$ cat src/rtl/alu_sequencer.sv
// Multicycle fetch/decode/execute controller for the 8-bit CPU. Fetches instruction
// bytes over a read handshake, drives the external combinational ALU and writes results back.
module alu_sequencer #(
    parameter logic [7:0] RESET_PC = 8'h00
) (
    input  logic       clk,
    input  logic       rst,
    output logic [7:0] mem_addr,
    output logic       mem_rd,
    input  logic       mem_ready,
    input  logic [7:0] mem_rdata,
    output logic [7:0] alu_a,
    output logic [7:0] alu_b,
    output logic [3:0] alu_op,
    input  logic [7:0] alu_y,
    output logic       halted,
    output logic [7:0] reg0
);

    typedef enum logic [2:0] {
        S_FETCH  = 3'd0,
        S_DECODE = 3'd1,
        S_EXEC   = 3'd2,
        S_OPER   = 3'd3,
        S_HALT   = 3'd4
    } state_t;

    localparam logic [3:0] OP_LDI  = 4'h8;
    localparam logic [3:0] OP_JMP  = 4'h9;
    localparam logic [3:0] OP_JZ   = 4'hA;
    localparam logic [3:0] OP_HALT = 4'hF;

    state_t     state_reg;
    logic [7:0] pc_reg;
    logic [7:0] ir_reg;
    logic       zero_reg;
    logic [7:0] alu_a_reg;
    logic [7:0] alu_b_reg;
    logic [3:0] alu_op_reg;
    logic       halted_reg;

    logic [3:0] ir_op;
    logic [1:0] ir_dst;
    logic [1:0] ir_src;
    logic [7:0] pc_inc;

    assign ir_op  = ir_reg[7:4];
    assign ir_dst = ir_reg[3:2];
    assign ir_src = ir_reg[1:0];
    assign pc_inc = pc_reg + 8'd1;

    // Register file: write port shared by ALU write-back (EXEC) and LDI (OPER).
    logic       wr_en;
    logic [7:0] wr_data;
    logic [7:0] rf [4];

    always_comb begin
        wr_en   = 1'b0;
        wr_data = alu_y;
        if (state_reg == S_EXEC) begin
            wr_en   = 1'b1;
            wr_data = alu_y;
        end else if (state_reg == S_OPER && mem_ready && ir_op == OP_LDI) begin
            wr_en   = 1'b1;
            wr_data = mem_rdata;
        end
    end

    genvar gi;
    generate
        for (gi = 0; gi < 4; gi++) begin : g_rf
            logic [7:0] r_reg;
            always_ff @(posedge clk) begin
                if (rst) begin
                    r_reg <= 8'h00;
                end else if (wr_en && ir_dst == 2'(gi)) begin
                    r_reg <= wr_data;
                end
            end
            assign rf[gi] = r_reg;
        end
    endgenerate

    always_ff @(posedge clk) begin
        if (rst) begin
            state_reg  <= S_FETCH;
            pc_reg     <= RESET_PC;
            ir_reg     <= 8'h00;
            zero_reg   <= 1'b0;
            alu_a_reg  <= 8'h00;
            alu_b_reg  <= 8'h00;
            alu_op_reg <= 4'h0;
            halted_reg <= 1'b0;
        end else begin
            case (state_reg)
                S_FETCH: begin
                    if (mem_ready) begin
                        ir_reg    <= mem_rdata;
                        pc_reg    <= pc_inc;
                        state_reg <= S_DECODE;
                    end
                end
                S_DECODE: begin
                    if (!ir_op[3]) begin
                        // Operands are captured here so dst==src needs no special case in EXEC.
                        alu_a_reg  <= rf[ir_dst];
                        alu_b_reg  <= rf[ir_src];
                        alu_op_reg <= {1'b0, ir_op[2:0]};
                        state_reg  <= S_EXEC;
                    end else if (ir_op == OP_LDI || ir_op == OP_JMP || ir_op == OP_JZ) begin
                        state_reg <= S_OPER;
                    end else if (ir_op == OP_HALT) begin
                        halted_reg <= 1'b1;
                        state_reg  <= S_HALT;
                    end else begin
                        state_reg <= S_FETCH;
                    end
                end
                S_EXEC: begin
                    zero_reg  <= (alu_y == 8'h00);
                    state_reg <= S_FETCH;
                end
                S_OPER: begin
                    if (mem_ready) begin
                        case (ir_op)
                            OP_JMP:  pc_reg <= mem_rdata;
                            OP_JZ:   pc_reg <= zero_reg ? mem_rdata : pc_inc;
                            default: pc_reg <= pc_inc;
                        endcase
                        state_reg <= S_FETCH;
                    end
                end
                S_HALT: begin
                    state_reg <= S_HALT;
                end
                default: begin
                    state_reg <= S_FETCH;
                end
            endcase
        end
    end

    // Read request is decoded from state but forced low while reset is held.
    assign mem_rd   = !rst && (state_reg == S_FETCH || state_reg == S_OPER);
    assign mem_addr = pc_reg;
    assign alu_a    = alu_a_reg;
    assign alu_b    = alu_b_reg;
    assign alu_op   = alu_op_reg;
    assign halted   = halted_reg;
    assign reg0     = rf[0];

endmodule

$ cat config.mk
export PLATFORM = asap7
export DESIGN_NAME = alu_sequencer
export DESIGN_NICKNAME = d
export VERILOG_FILES = /design/src/rtl/alu_sequencer.sv
export SDC_FILE = /design/constraint.sdc
export NUM_CORES = 1
export LEC_CHECK = 0
export CAP_MARGIN = 30
export CORE_ASPECT_RATIO = 0.8
export CORE_MARGIN = 1.5
export CORE_UTILIZATION = 25
export CORNER = TC
export DETAILED_ROUTE_END_ITERATION = 8
export DONT_BUFFER_PORTS = 1
export GPL_TIMING_DRIVEN = 0
export PLACE_DENSITY = 0.38
export SYNTH_ARGS = -nofsm -noshare
export SYNTH_HDL_FRONTEND = slang
export SYNTH_SLANG_ARGS = --single-unit
$ cat constraint.sdc
# times in ps, capacitances in fF
create_clock -name clk -period 280 [get_ports clk]
set_clock_uncertainty 5 [all_clocks]
set_input_delay 28 -clock clk [delete_from_list [all_inputs] [get_ports clk]]
set_output_delay 28 -clock clk [all_outputs]
set_load 5 [all_outputs]
; Yosys cells after proc, flatten, opt, wreduce, memory -nomap -nowiden
; Index checks and enable logic that the tools add are counted.
[totals]
reg_bits = 72
out_inout_bits = 38
input_bits = 19
[classes]
n_addsub = 1
eq_ne = 13
n_reduce_logical = 20
n_mux = 21
order_cmp = 2
bitwise_logic = 4
[op_table]
columns = op, count
row1 = two-way mux 8 bit, 9
row2 = binary-select mux 8 bit (select 2 bit), 2
row3 = case mux 8 bit (2 select lines), 2
row4 = "equality test 4 bit, second input constant", 4
row5 = two-way mux 3 bit, 5
row6 = case mux 3 bit (4 select lines), 1
row7 = "adder 8 x 1 -> 8 bit, second input constant", 1
row8 = zero test 8 bit, 1
row9 = logical AND 1 bit, 7
row10 = "equality test 3 x 2 -> 1 bit, second input constant", 2
row11 = ">= comparator 3 bit, second input constant", 2
row12 = inverter 2 -> 3 bit, 2
row13 = AND reduction 2 bit, 3
row14 = "equality test 2 bit, second input constant", 2
row15 = "!= test 2 bit, second input constant", 2
row16 = AND reduction 4 bit, 1
row17 = "equality test 3 x 1 -> 1 bit, second input constant", 1
row18 = "equality test 3 bit, second input constant", 1
row19 = zero test 3 bit, 1
row20 = logical OR 1 bit, 3
row21 = AND reduction 3 bit, 1
row22 = "equality test 2 x 1 -> 1 bit, second input constant", 1
row23 = zero test 2 bit, 1
row24 = two-way mux 1 bit, 2
row25 = 3 further kinds, 4

; Depth between registers and ports, before layout
; Gate-level depths: netlist (run 1).
[depth]
ltp_word = 6
depth_mapped = 7

; Worst setup path before layout (run 1)
; OpenSTA, ideal clock, no wires.
[synth_timing]
kind = register to register
from = register ir_reg[7]
to = register g_rf[3].r_reg[7]
slack_ps = 15.2
path_buffers = 2
arrival_ps = 239.6
stages_incl_launch_ff = 8
setup_ps = 20.2
cell_sequence = DFFHQNx1 > INVx2 > AND5x2 > AO21x1 > BUFx6f > BUFx6f > AO21x1 > OA211x2
[synth_via]
elab_chain_cells = 5
[synth_rtl]
columns = item, line
row1 = "start, declared", 35  ; logic [7:0] ir_reg;
row2 = "start signal, assigned", 98  ; ir_reg <= mem_rdata;
row3 = equality test 4 bit *, 63  ; end else if (state_reg == S_OPER && mem_ready && ir_op == OP_LDI) begin
row4 = logical AND 1 bit *, 63
row5 = two-way mux 1 bit, 63
row6 = two-way mux 1 bit, 60  ; if (state_reg == S_EXEC) begin
row7 = logical AND 1 bit, 76  ; end else if (wr_en && ir_dst == 2'(gi)) begin
row8 = "end signal, assigned", 77  ; r_reg <= wr_data;
row9 = "end, declared", 72  ; logic [7:0] r_reg;
; Every way passes the cells marked *; elsewhere a longest branch is shown, timed or not.
; A chain may end at the register's enable or synchronous reset.

; Final worst setup path (run 1)
[layout_timing]
from = register state_reg[1]
to = register g_rf[2].r_reg[0]
[layout_via]
elab_chain_cells = 6
[layout_rtl]
columns = item, line
row1 = "start, declared", 33  ; state_t state_reg;
row2 = "start signal, assigned", 86  ; state_reg <= S_FETCH;
row3 = "start signal, assigned", 100  ; state_reg <= S_DECODE;
row4 = "start signal, assigned", 109  ; state_reg <= S_EXEC;
row5 = equality test 3 x 2 -> 1 bit, 63
row6 = logical AND 1 bit (2 in a row), 63
row7 = two-way mux 1 bit, 63
row8 = two-way mux 1 bit, 60
row9 = logical AND 1 bit, 76
row10 = "end signal, assigned", 77
row11 = "end, declared", 72
; Several ways; a longest one is shown, not always the timed one.

==> results of run 1 <==
==> per-stage QoR <==
stage	setup slack [ps]	area, sq um	instances	total power [W]
3_5_place_dp	-6.99	58.6	557	0.000490
6_report	4.03	63.1	605	0.000709
2_1_floorplan	15.2	55.7	459	0.000469
5_1_grt	-3.54	63.1	605	0.000733
3_3_place_gp	-7.43	58.6	557	0.000490
4_1_cts	4.32	62.4	600	0.000713
==> timing repair <==
action,CTS,global route
setup endpoints to repair,33,45
pin swaps,1,1
setup buffers,4,3
resized for setup,2,4
endpoints found under the hold margin,25,4
hold buffers,23,2
==> cells in the mapped netlist <==
cell type / number / share of area, %
AND2x2: 10 / 1.6
AND3x1: 17 / 2.7
AND5x2: 1 / 0.52
AO21x1: 61 / 9.6
AO32x1: 7 / 1.5
AOI21x1: 3 / 0.63
AOI221x1: 1 / 0.37
AOI22x1: 1 / 0.26
BUFx2: 18 / 2.4
BUFx3: 6 / 0.94
BUFx6f: 5 / 1.3
DFFHQNx1: 72 / 38
INVx1: 71 / 5.6
INVx2: 3 / 0.31
NAND2x1: 39 / 6.1
NAND2x2: 1 / 0.26
NOR2x1: 6 / 0.94
OA211x2: 100 / 21
OA21x2: 3 / 0.55
OA31x2: 1 / 0.39
OAI21x1: 4 / 0.84
OR3x1: 23 / 3.6
OR4x1: 2 / 0.37
OR5x1: 3 / 0.63
TIELOx1: 1 / 0.079
==> worst paths after layout <==
| check | from | end | slack (ps) | depth (start not counted) |
|---|---|---|---|---|
| hold / removal | rst | state_reg[2] | 5 | 4 |
| setup reg to reg | state_reg[1] | g_rf[2].r_reg[0] | 4 | 7 |
| setup / recovery | state_reg[1] | g_rf[2].r_reg[0] | 4 | 7 |
| hold reg to reg | halted | halted | 48 | 1 |
==> critical path, cell delays in order (launching register included) <==
cell      delay, ps
DFFHQNx1         64
INVx2            20
AND5x2           50
AO21x1           25
BUFx6f           25
BUFx3            22
NAND2x2          15
OA211x2          38
==> per-layer routing <==
metal	vias up	track usage [%]	wire length, um
M2	2521	16.6	801
M7	-	0	0
M5	0	1.56	54
M3	269	10.3	686
M6	0	0	0
M4	45	3.14	173
M1	1716	-	-
==> final cells by class <==
cell class              instances  share of cell area, %
well taps                      98                   4.53
plain buffers                  29                   4.37
flip-flops and latches         72                   33.3
inverters                      74                   5.20
clock buffers                  15                   2.70
repair buffers                 32                   3.86
tie cells                       1                 0.0693
clock inverters                 1                  0.116
multi-input cells             283                   45.9
==> power breakdown <==
group          leakage [nW]  internal [W]  switching [W]
Combinational          42.3     0.0000646      0.0000891
Clock                  2.17      0.000109       0.000112
Sequential             15.9      0.000324     0.00000990
Total                  60.4      0.000498       0.000211
==> kinds of logic after synthesis <==
group                  count (synthesis)  share of synthesized area (%)
AO/OA/AOI/OAI                        181                           35.0
AND/OR/NAND/NOR                      102                           16.7
flip-flops                            72                           37.7
buffers and inverters                103                           10.5
other                                  1                         0.0785
==> flow_summary.json, run 1 <==
{
  "synth_area_per_cell_sq_um": 0.121,
  "ant_nets": 0,
  "avgViaCountPerCell": 7.52,
  "multi_input_area_sq_um": 28.9,
  "status": "finished, final reports clean",
  "final_nets": 521,
  "cts.clk_slew.worst_paths_ps": 24,
  "largest_reg_flops": 24,
  "synth_cell_types": 25,
  "synthToLayoutAreaGrowth_pct": 13.3,
  "num_rows": 49,
  "setup_violations": 0,
  "synth.net_count": 478,
  "pin_count": 57,
  "maxCapViolations": 0,
  "coreArea_sq_um": 220,
  "gp_congestion": 0.573,
  "final_cell_mix": "OA211x2, DFFHQNx1, INVx1",
  "htreeDepth": 3,
  "rsz0062_at_grt": "true",
  "period_share_pct": 98.6,
  "post_drt_wl_per_cell_um": 2.84,
  "cts-root-buf": "BUFx4",
  "cts_tree": "built",
  "achievable-frequency_mhz": 3620,
  "mappedNetlistArea_sq_um": 55.7,
  "vias": 4551,
  "synth-warning-count": 1,
  "drv_slew": 0,
  "min_path_type": "in2reg",
  "antenna_cells": 0,
  "cts_buffers": 9,
  "worstPathMaxFanout": 9,
  "crit_type": "reg2reg",
  "regArea_sq_um": 21.0,
  "cts_buffer_depth": 2,
  "relSlewSlack_pct": 76.6,
  "die_area_sq_um": 322,
  "hold_ws_ps": 5.12,
  "ys_seq_elements": 72,
  "grt_use_total_pct": 6.42,
  "yosysSeqAreaShare_pct": 37.7,
  "drt_iter0_drc": 105,
  "start_kind": "flop",
  "hpwl_mm": 1.28,
  "end_kind": "flop",
  "grt_pass1_vias": 3852,
  "drive_above_1_share_pct": 39.3,
  "drtPass1Iterations": 4,
  "n_fill_cell": 1023,
  "worst_pin_slew_ps": 74.7,
  "syn_inst": 459,
  "initial_core_util_pct": 25.3,
  "period_needed_ps": 276,
  "port_buffers": 0,
  "clk_latency_ps": 65,
  "dieWidth_um": 19.7,
  "drc": 0,
  "tns_ps": 0,
  "p_leak_nw": 60.4,
  "final_util_pct": 28.7,
  "hold_viol": 0,
  "wirelength_mm": 1.72,
  "worstPathArrival_ps": 330,
  "cts.sink_count": 72,
  "grt_pass1_wl_mm": 2.44,
  "powerDensity_nw_per_um2": 11200,
  "die_y_um": 16.4,
  "ir_worst_vdd_v": 0.00383,
  "cp.required_ps": 334,
  "grt_start_max_net_pins": 12,
  "final_common_cell": "OA211x2",
  "grt_overflow": 0
}
No activity file was read; power rests on OpenSTA's default activity.
==> inputs of run 2 (changes only) <==
--- a/config.mk
+++ b/config.mk
@@ -8,12 +8,12 @@
 export CAP_MARGIN = 30
 export CORE_ASPECT_RATIO = 0.8
 export CORE_MARGIN = 1.5
-export CORE_UTILIZATION = 25
+export CORE_UTILIZATION = 61
 export CORNER = TC
 export DETAILED_ROUTE_END_ITERATION = 8
 export DONT_BUFFER_PORTS = 1
 export GPL_TIMING_DRIVEN = 0
-export PLACE_DENSITY = 0.38
+export PLACE_DENSITY = 0.76
 export SYNTH_ARGS = -nofsm -noshare
 export SYNTH_HDL_FRONTEND = slang
 export SYNTH_SLANG_ARGS = --single-unit
==> constraint.sdc (replaced) <==
# times in ps, capacitances in fF
create_clock -name clk -period 325 [get_ports clk]
set_clock_uncertainty 5 [all_clocks]
set_input_delay 32.5 -clock clk [delete_from_list [all_inputs] [get_ports clk]]
set_output_delay 32.5 -clock clk [all_outputs]
set_load 5 [all_outputs]
==> flow_summary.json, run 2 (synthesis results as in run 1) <==
{
  "powerDensity_nw_per_um2": 11200,
  "cts.sink_count": 72,
  "crit_type": "reg2out",
  "hold_viol": 0,
  "dpl-instance-area_sq_um": 57.5,
  "drv_slew": 0,
  "grt_start_max_net_pins": 13,
  "clk_latency_ps": 64,
  "initial_core_util_pct": 62.6,
  "cts_buffers": 9,
  "cts.clk_slew.worst_paths_ps": 26,
  "hpwl_um": 988,
  "largest_reg_flops": 24,
  "final_common_cell": "OA211x2",
  "status": "finished, final reports clean",
  "min_path_type": "in2reg",
  "dpl.cell_count": 521,
  "cts_setup_buffers": 0,
  "num_rows": 31,
  "port_buffers": 0,
  "hold_end": "mem_addr[1]",
  "drc": 0,
  "grt_pass1_wl_mm": 2.04,
  "cp.required_ps": 288,
  "avgViaCountPerCell": 8.12,
  "cp_slowest_stage_delay_ps": 77,
  "grt_pass1_vias": 3822,
  "antenna_cells": 0,
  "die_y_um": 11.5,
  "gp_congestion": 0.579,
  "period_needed_ps": 308,
  "drive_above_1_share_pct": 36.9,
  "hold_ws_ps": 4.09,
  "hold_depth": 3,
  "cts-root-buf": "BUFx4",
  "cpMaxStageDelayCell": "DFFHQNx1",
  "wirelength_mm": 1.33,
  "r2r-end": "g_rf[3].r_reg[0]",
  "reg2reg_depth": 7,
  "final_nets": 508,
  "maxCapViolations": 0,
  "grt_use_total_pct": 9.99,
  "ant_nets": 0,
  "die_area_sq_um": 158,
  "synthToLayoutAreaGrowth_pct": 10.8,
  "dieWidth_um": 13.7,
  "htreeDepth": 3,
  "hp-start": "mem_ready",
  "achievable-frequency_mhz": 3240,
  "start_kind": "flop",
  "p_leak_nw": 59.9,
  "r2r_start": "ir_reg[7]",
  "setup_violations": 0,
  "period_share_pct": 94.8,
  "worstPathArrival_ps": 271,
  "finalNonFillerCells": 555,
  "stdcell_area_sq_um": 61.7,
  "end_kind": "output pin",
  "vias": 4508,
  "cts_tree": "built",
  "worstPathMaxFanout": 10,
  "coreArea_sq_um": 89.0,
  "cp_cell_sequence": "AND3x1 -> BUFx2 -> OA21x2",
  "post_drt_wl_per_cell_um": 2.39,
  "r2r_slack_ps": 37,
  "relSlewSlack_pct": 78.0,
  "rsz0062_at_grt": "false",
  "pin_count": 57,
  "tns_ps": 0,
  "drtPass1Iterations": 4,
  "final_cell_mix": "OA211x2, DFFHQNx1, INVx1",
  "drt_iter0_drc": 204,
  "cts_buffer_depth": 2,
  "grt_overflow": 0,
  "worst_pin_slew_ps": 70.3,
  "ir_worst_vdd_v": 0.00755
}
-- run 2: changes by cell type in the layout (fill, tap and decap cells not counted), sizes merged --
cell,before,now
BUF,76,63
INV,75,74
-- run 2: worst max-delay path, delay by kind of cell (launching register included) --
kind,cells,cell delay [ps]
and+or+nand+nor,1,49
AOI/OAI and AO/OA,1,40
buffers and inverters,1,41
DFF,1,77
-- run 2: what timing repair did --
action | 4_1_cts | 5_1_grt
setup endpoints to repair | 0 | 0
endpoints found under the hold margin | 13 | 0
hold buffers | 19 | 0
resized for setup | 0 | 0
-- run 2: cell type report --
cell class	count	area, sq um
multi-input combinational	283	28.8
fill	490	27.3
sequential	72	21.0
inverter	74	3.28
clock buffer	15	2.84
buffer	29	2.57
tap	62	1.81
timing repair buffer	19	1.39
tie	1	0.0437
-- run 2: power breakdown --
part	switching, W	internal, W	total (W)	leakage (nW)
sequential	0.00000855	0.000279	0.000288	15.9
combinational	0.0000724	0.0000526	0.000125	39.8
clock	0.0000958	0.000180	0.000275	4.14
total	0.000177	0.000512	0.000688	59.9
-- run 2: worst max-delay path by stage --
stage	cells past startpoint	from	slack (ps)	end
2_1_floorplan	7	ir_reg[7]	60	g_rf[3].r_reg[7]
3_3_place_gp	7	ir_reg[7]	43	g_rf[3].r_reg[0]
3_5_place_dp	7	ir_reg[7]	40	g_rf[3].r_reg[0]
4_1_cts	3	state_reg[2]	20	mem_rd
5_1_grt	3	state_reg[2]	9	mem_rd
6_report	3	state_reg[2]	17	mem_rd
-- run 2: through the flow --
step	setup slack, ps	total power, W	util, %
global placement	42.5	0.000417	64.6
global route	9.40	0.000703	69.3
floorplan	60.2	0.000404	-
detailed placement	40.3	0.000418	64.6
finish	16.8	0.000688	69.3
CTS	19.9	0.000688	69.3
-- run 2: metal layers --
metal / vias to the layer above / wire length, um / global-route usage [%]
M1: 1689 / - / -
M2: 2408 / 506 / 24.5
M3: 364 / 574 / 17.6
M4: 47 / 198 / 4.12
M5: 0 / 47 / 2.71
M6: 0 / 0 / 0
M7: - / 0 / 0
==> inputs of run 3 (changes only) <==
--- a/config.mk
+++ b/config.mk
@@ -14,6 +14,7 @@
 export DONT_BUFFER_PORTS = 1
 export GPL_TIMING_DRIVEN = 0
 export PLACE_DENSITY = 0.76
+export SLEW_MARGIN = 20
 export SYNTH_ARGS = -nofsm -noshare
 export SYNTH_HDL_FRONTEND = slang
 export SYNTH_SLANG_ARGS = --single-unit
==> constraint.sdc (replaced) <==
# times in ps, capacitances in fF
create_clock -name clk -period 325 [get_ports clk]
set_clock_uncertainty 5 [all_clocks]
set_input_delay 16.25 -clock clk [delete_from_list [all_inputs] [get_ports clk]]
set_output_delay 16.25 -clock clk [all_outputs]
set_load 5 [all_outputs]
==> flow_summary.json, run 3 (synthesis results as in run 1) <==
{
  "status": "finished, final reports clean",
  "worstPathArrival_ps": 357,
  "ant_nets": 0,
  "cts_setup_buffers": 0,
  "final_common_cell": "OA211x2",
  "regArea_sq_um": 21.0,
  "grt_overflow": 0,
  "cp.required_ps": 375,
  "drt_iter0_drc": 163,
  "grt_start_max_net_pins": 13,
  "wl_m3_um": 580,
  "m4WireLength_um": 210,
  "finalNonFillerCells": 577,
  "final_nets": 530,
  "avgViaCountPerCell": 8.09,
  "htreeDepth": 3,
  "grt_use_total_pct": 10.2,
  "die_area_sq_um": 158,
  "stdcell_area_sq_um": 63.3,
  "num_rows": 31,
  "drive_above_1_share_pct": 39.6,
  "cts_buffer_depth": 2,
  "post_drt_wl_per_cell_um": 2.37,
  "die_y_um": 11.5,
  "vias": 4667,
  "hold_viol": 0,
  "end_kind": "flop",
  "crit_type": "reg2reg",
  "dpl-instance-area_sq_um": 57.5,
  "final_cell_mix": "OA211x2, DFFHQNx1, INVx1",
  "drt-m2-wl_um": 518,
  "n_fill_cell": 491,
  "grt_pass1_wl_mm": 2.10,
  "port_buffers": 0,
  "dpl.cell_count": 521,
  "initial_core_util_pct": 62.6,
  "drv_slew": 0,
  "powerDensity_nw_per_um2": 11000,
  "cts_tree": "built",
  "dieWidth_um": 13.7,
  "cts.clk_slew.worst_paths_ps": 26,
  "ir_worst_vdd_v": 0.00756,
  "grt_pass1_vias": 3937,
  "coreArea_sq_um": 89.0,
  "antenna_cells": 0,
  "maxCapViolations": 0,
  "cts.sink_count": 72,
  "cts_buffers": 9,
  "drc": 0,
  "period_share_pct": 94.3,
  "synthToLayoutAreaGrowth_pct": 13.7,
  "multi_input_area_sq_um": 28.8,
  "period_needed_ps": 307,
  "tns_ps": 0,
  "pin_count": 57,
  "achievable-frequency_mhz": 3260,
  "start_kind": "flop",
  "worstPathMaxFanout": 10,
  "cts-root-buf": "BUFx4",
  "rsz0062_at_grt": "false",
  "gp_congestion": 0.579,
  "min_path_type": "in2reg",
  "setup_violations": 0,
  "cts_resized": 0,
  "hpwl_um": 988,
  "cts_hold_buf": 40,
  "drtPass1Iterations": 4,
  "p_leak_nw": 61.6,
  "largest_reg_flops": 24,
  "worst_pin_slew_ps": 71.7,
  "wirelength_mm": 1.37,
  "hold_ws_ps": 2.54,
  "relSlewSlack_pct": 77.6,
  "clk_latency_ps": 64
}
==> run 3: worst paths after layout <==
kind,from,slack (ps),to,cells past startpoint
min reg2reg,halted,48,halted,1
max reg2reg,state_reg[0],18,mem_addr[0],8
max,state_reg[0],18,mem_addr[0],8
min,mem_rdata[0],3,g_rf[2].r_reg[0],3
==> run 3: routing by layer <==
metal,global-route usage (%),share of wire [%],vias to the layer above
M7,0,0,-
M2,25.8,38,2484
M3,17.8,42,395
M6,0,0,0
M1,-,-,1733
M4,3.48,15,55
M5,3.17,4.0,0
==> run 3: critical path, cell delays in order (launching register included) <==
cell and delay, ps:
DFFHQNx1 66, INVx2 20, AND5x2 58, BUFx6f 30, OA21x2 30, AND3x1 26
BUFx2 19, OA31x2 24, BUFx2 17
==> run 3: stage by stage <==
step	total power, W	setup slack (ps)	util, %
floorplan	0.000404	60.2	-
finish	0.000694	18.4	71.1
global placement	0.000417	42.5	64.6
global route	0.000708	12.3	71.1
detailed placement	0.000418	40.3	64.6
CTS	0.000693	21.5	71.0
==> run 3: area by class of cell <==
| type | count | area share, % |
|---|---|---|
| sequential | 72 | 33.1 |
| inverter | 74 | 5.18 |
| multi-input combinational | 283 | 45.5 |
| buffer | 29 | 4.05 |
| tie | 1 | 0.0691 |
| timing repair buffer | 41 | 4.72 |
| tap | 62 | 2.85 |
| clock buffer | 15 | 4.49 |
==> run 3: report_power, final <==
| part | switching [W] | internal, W | total, W | leakage, nW |
|---|---|---|---|---|
| logic | 0.0000745 | 0.0000559 | 0.000131 | 41.5 |
| registers | 0.00000855 | 0.000279 | 0.000288 | 15.9 |
| clock network | 0.0000960 | 0.000180 | 0.000276 | 4.14 |
| total | 0.000179 | 0.000515 | 0.000694 | 61.6 |
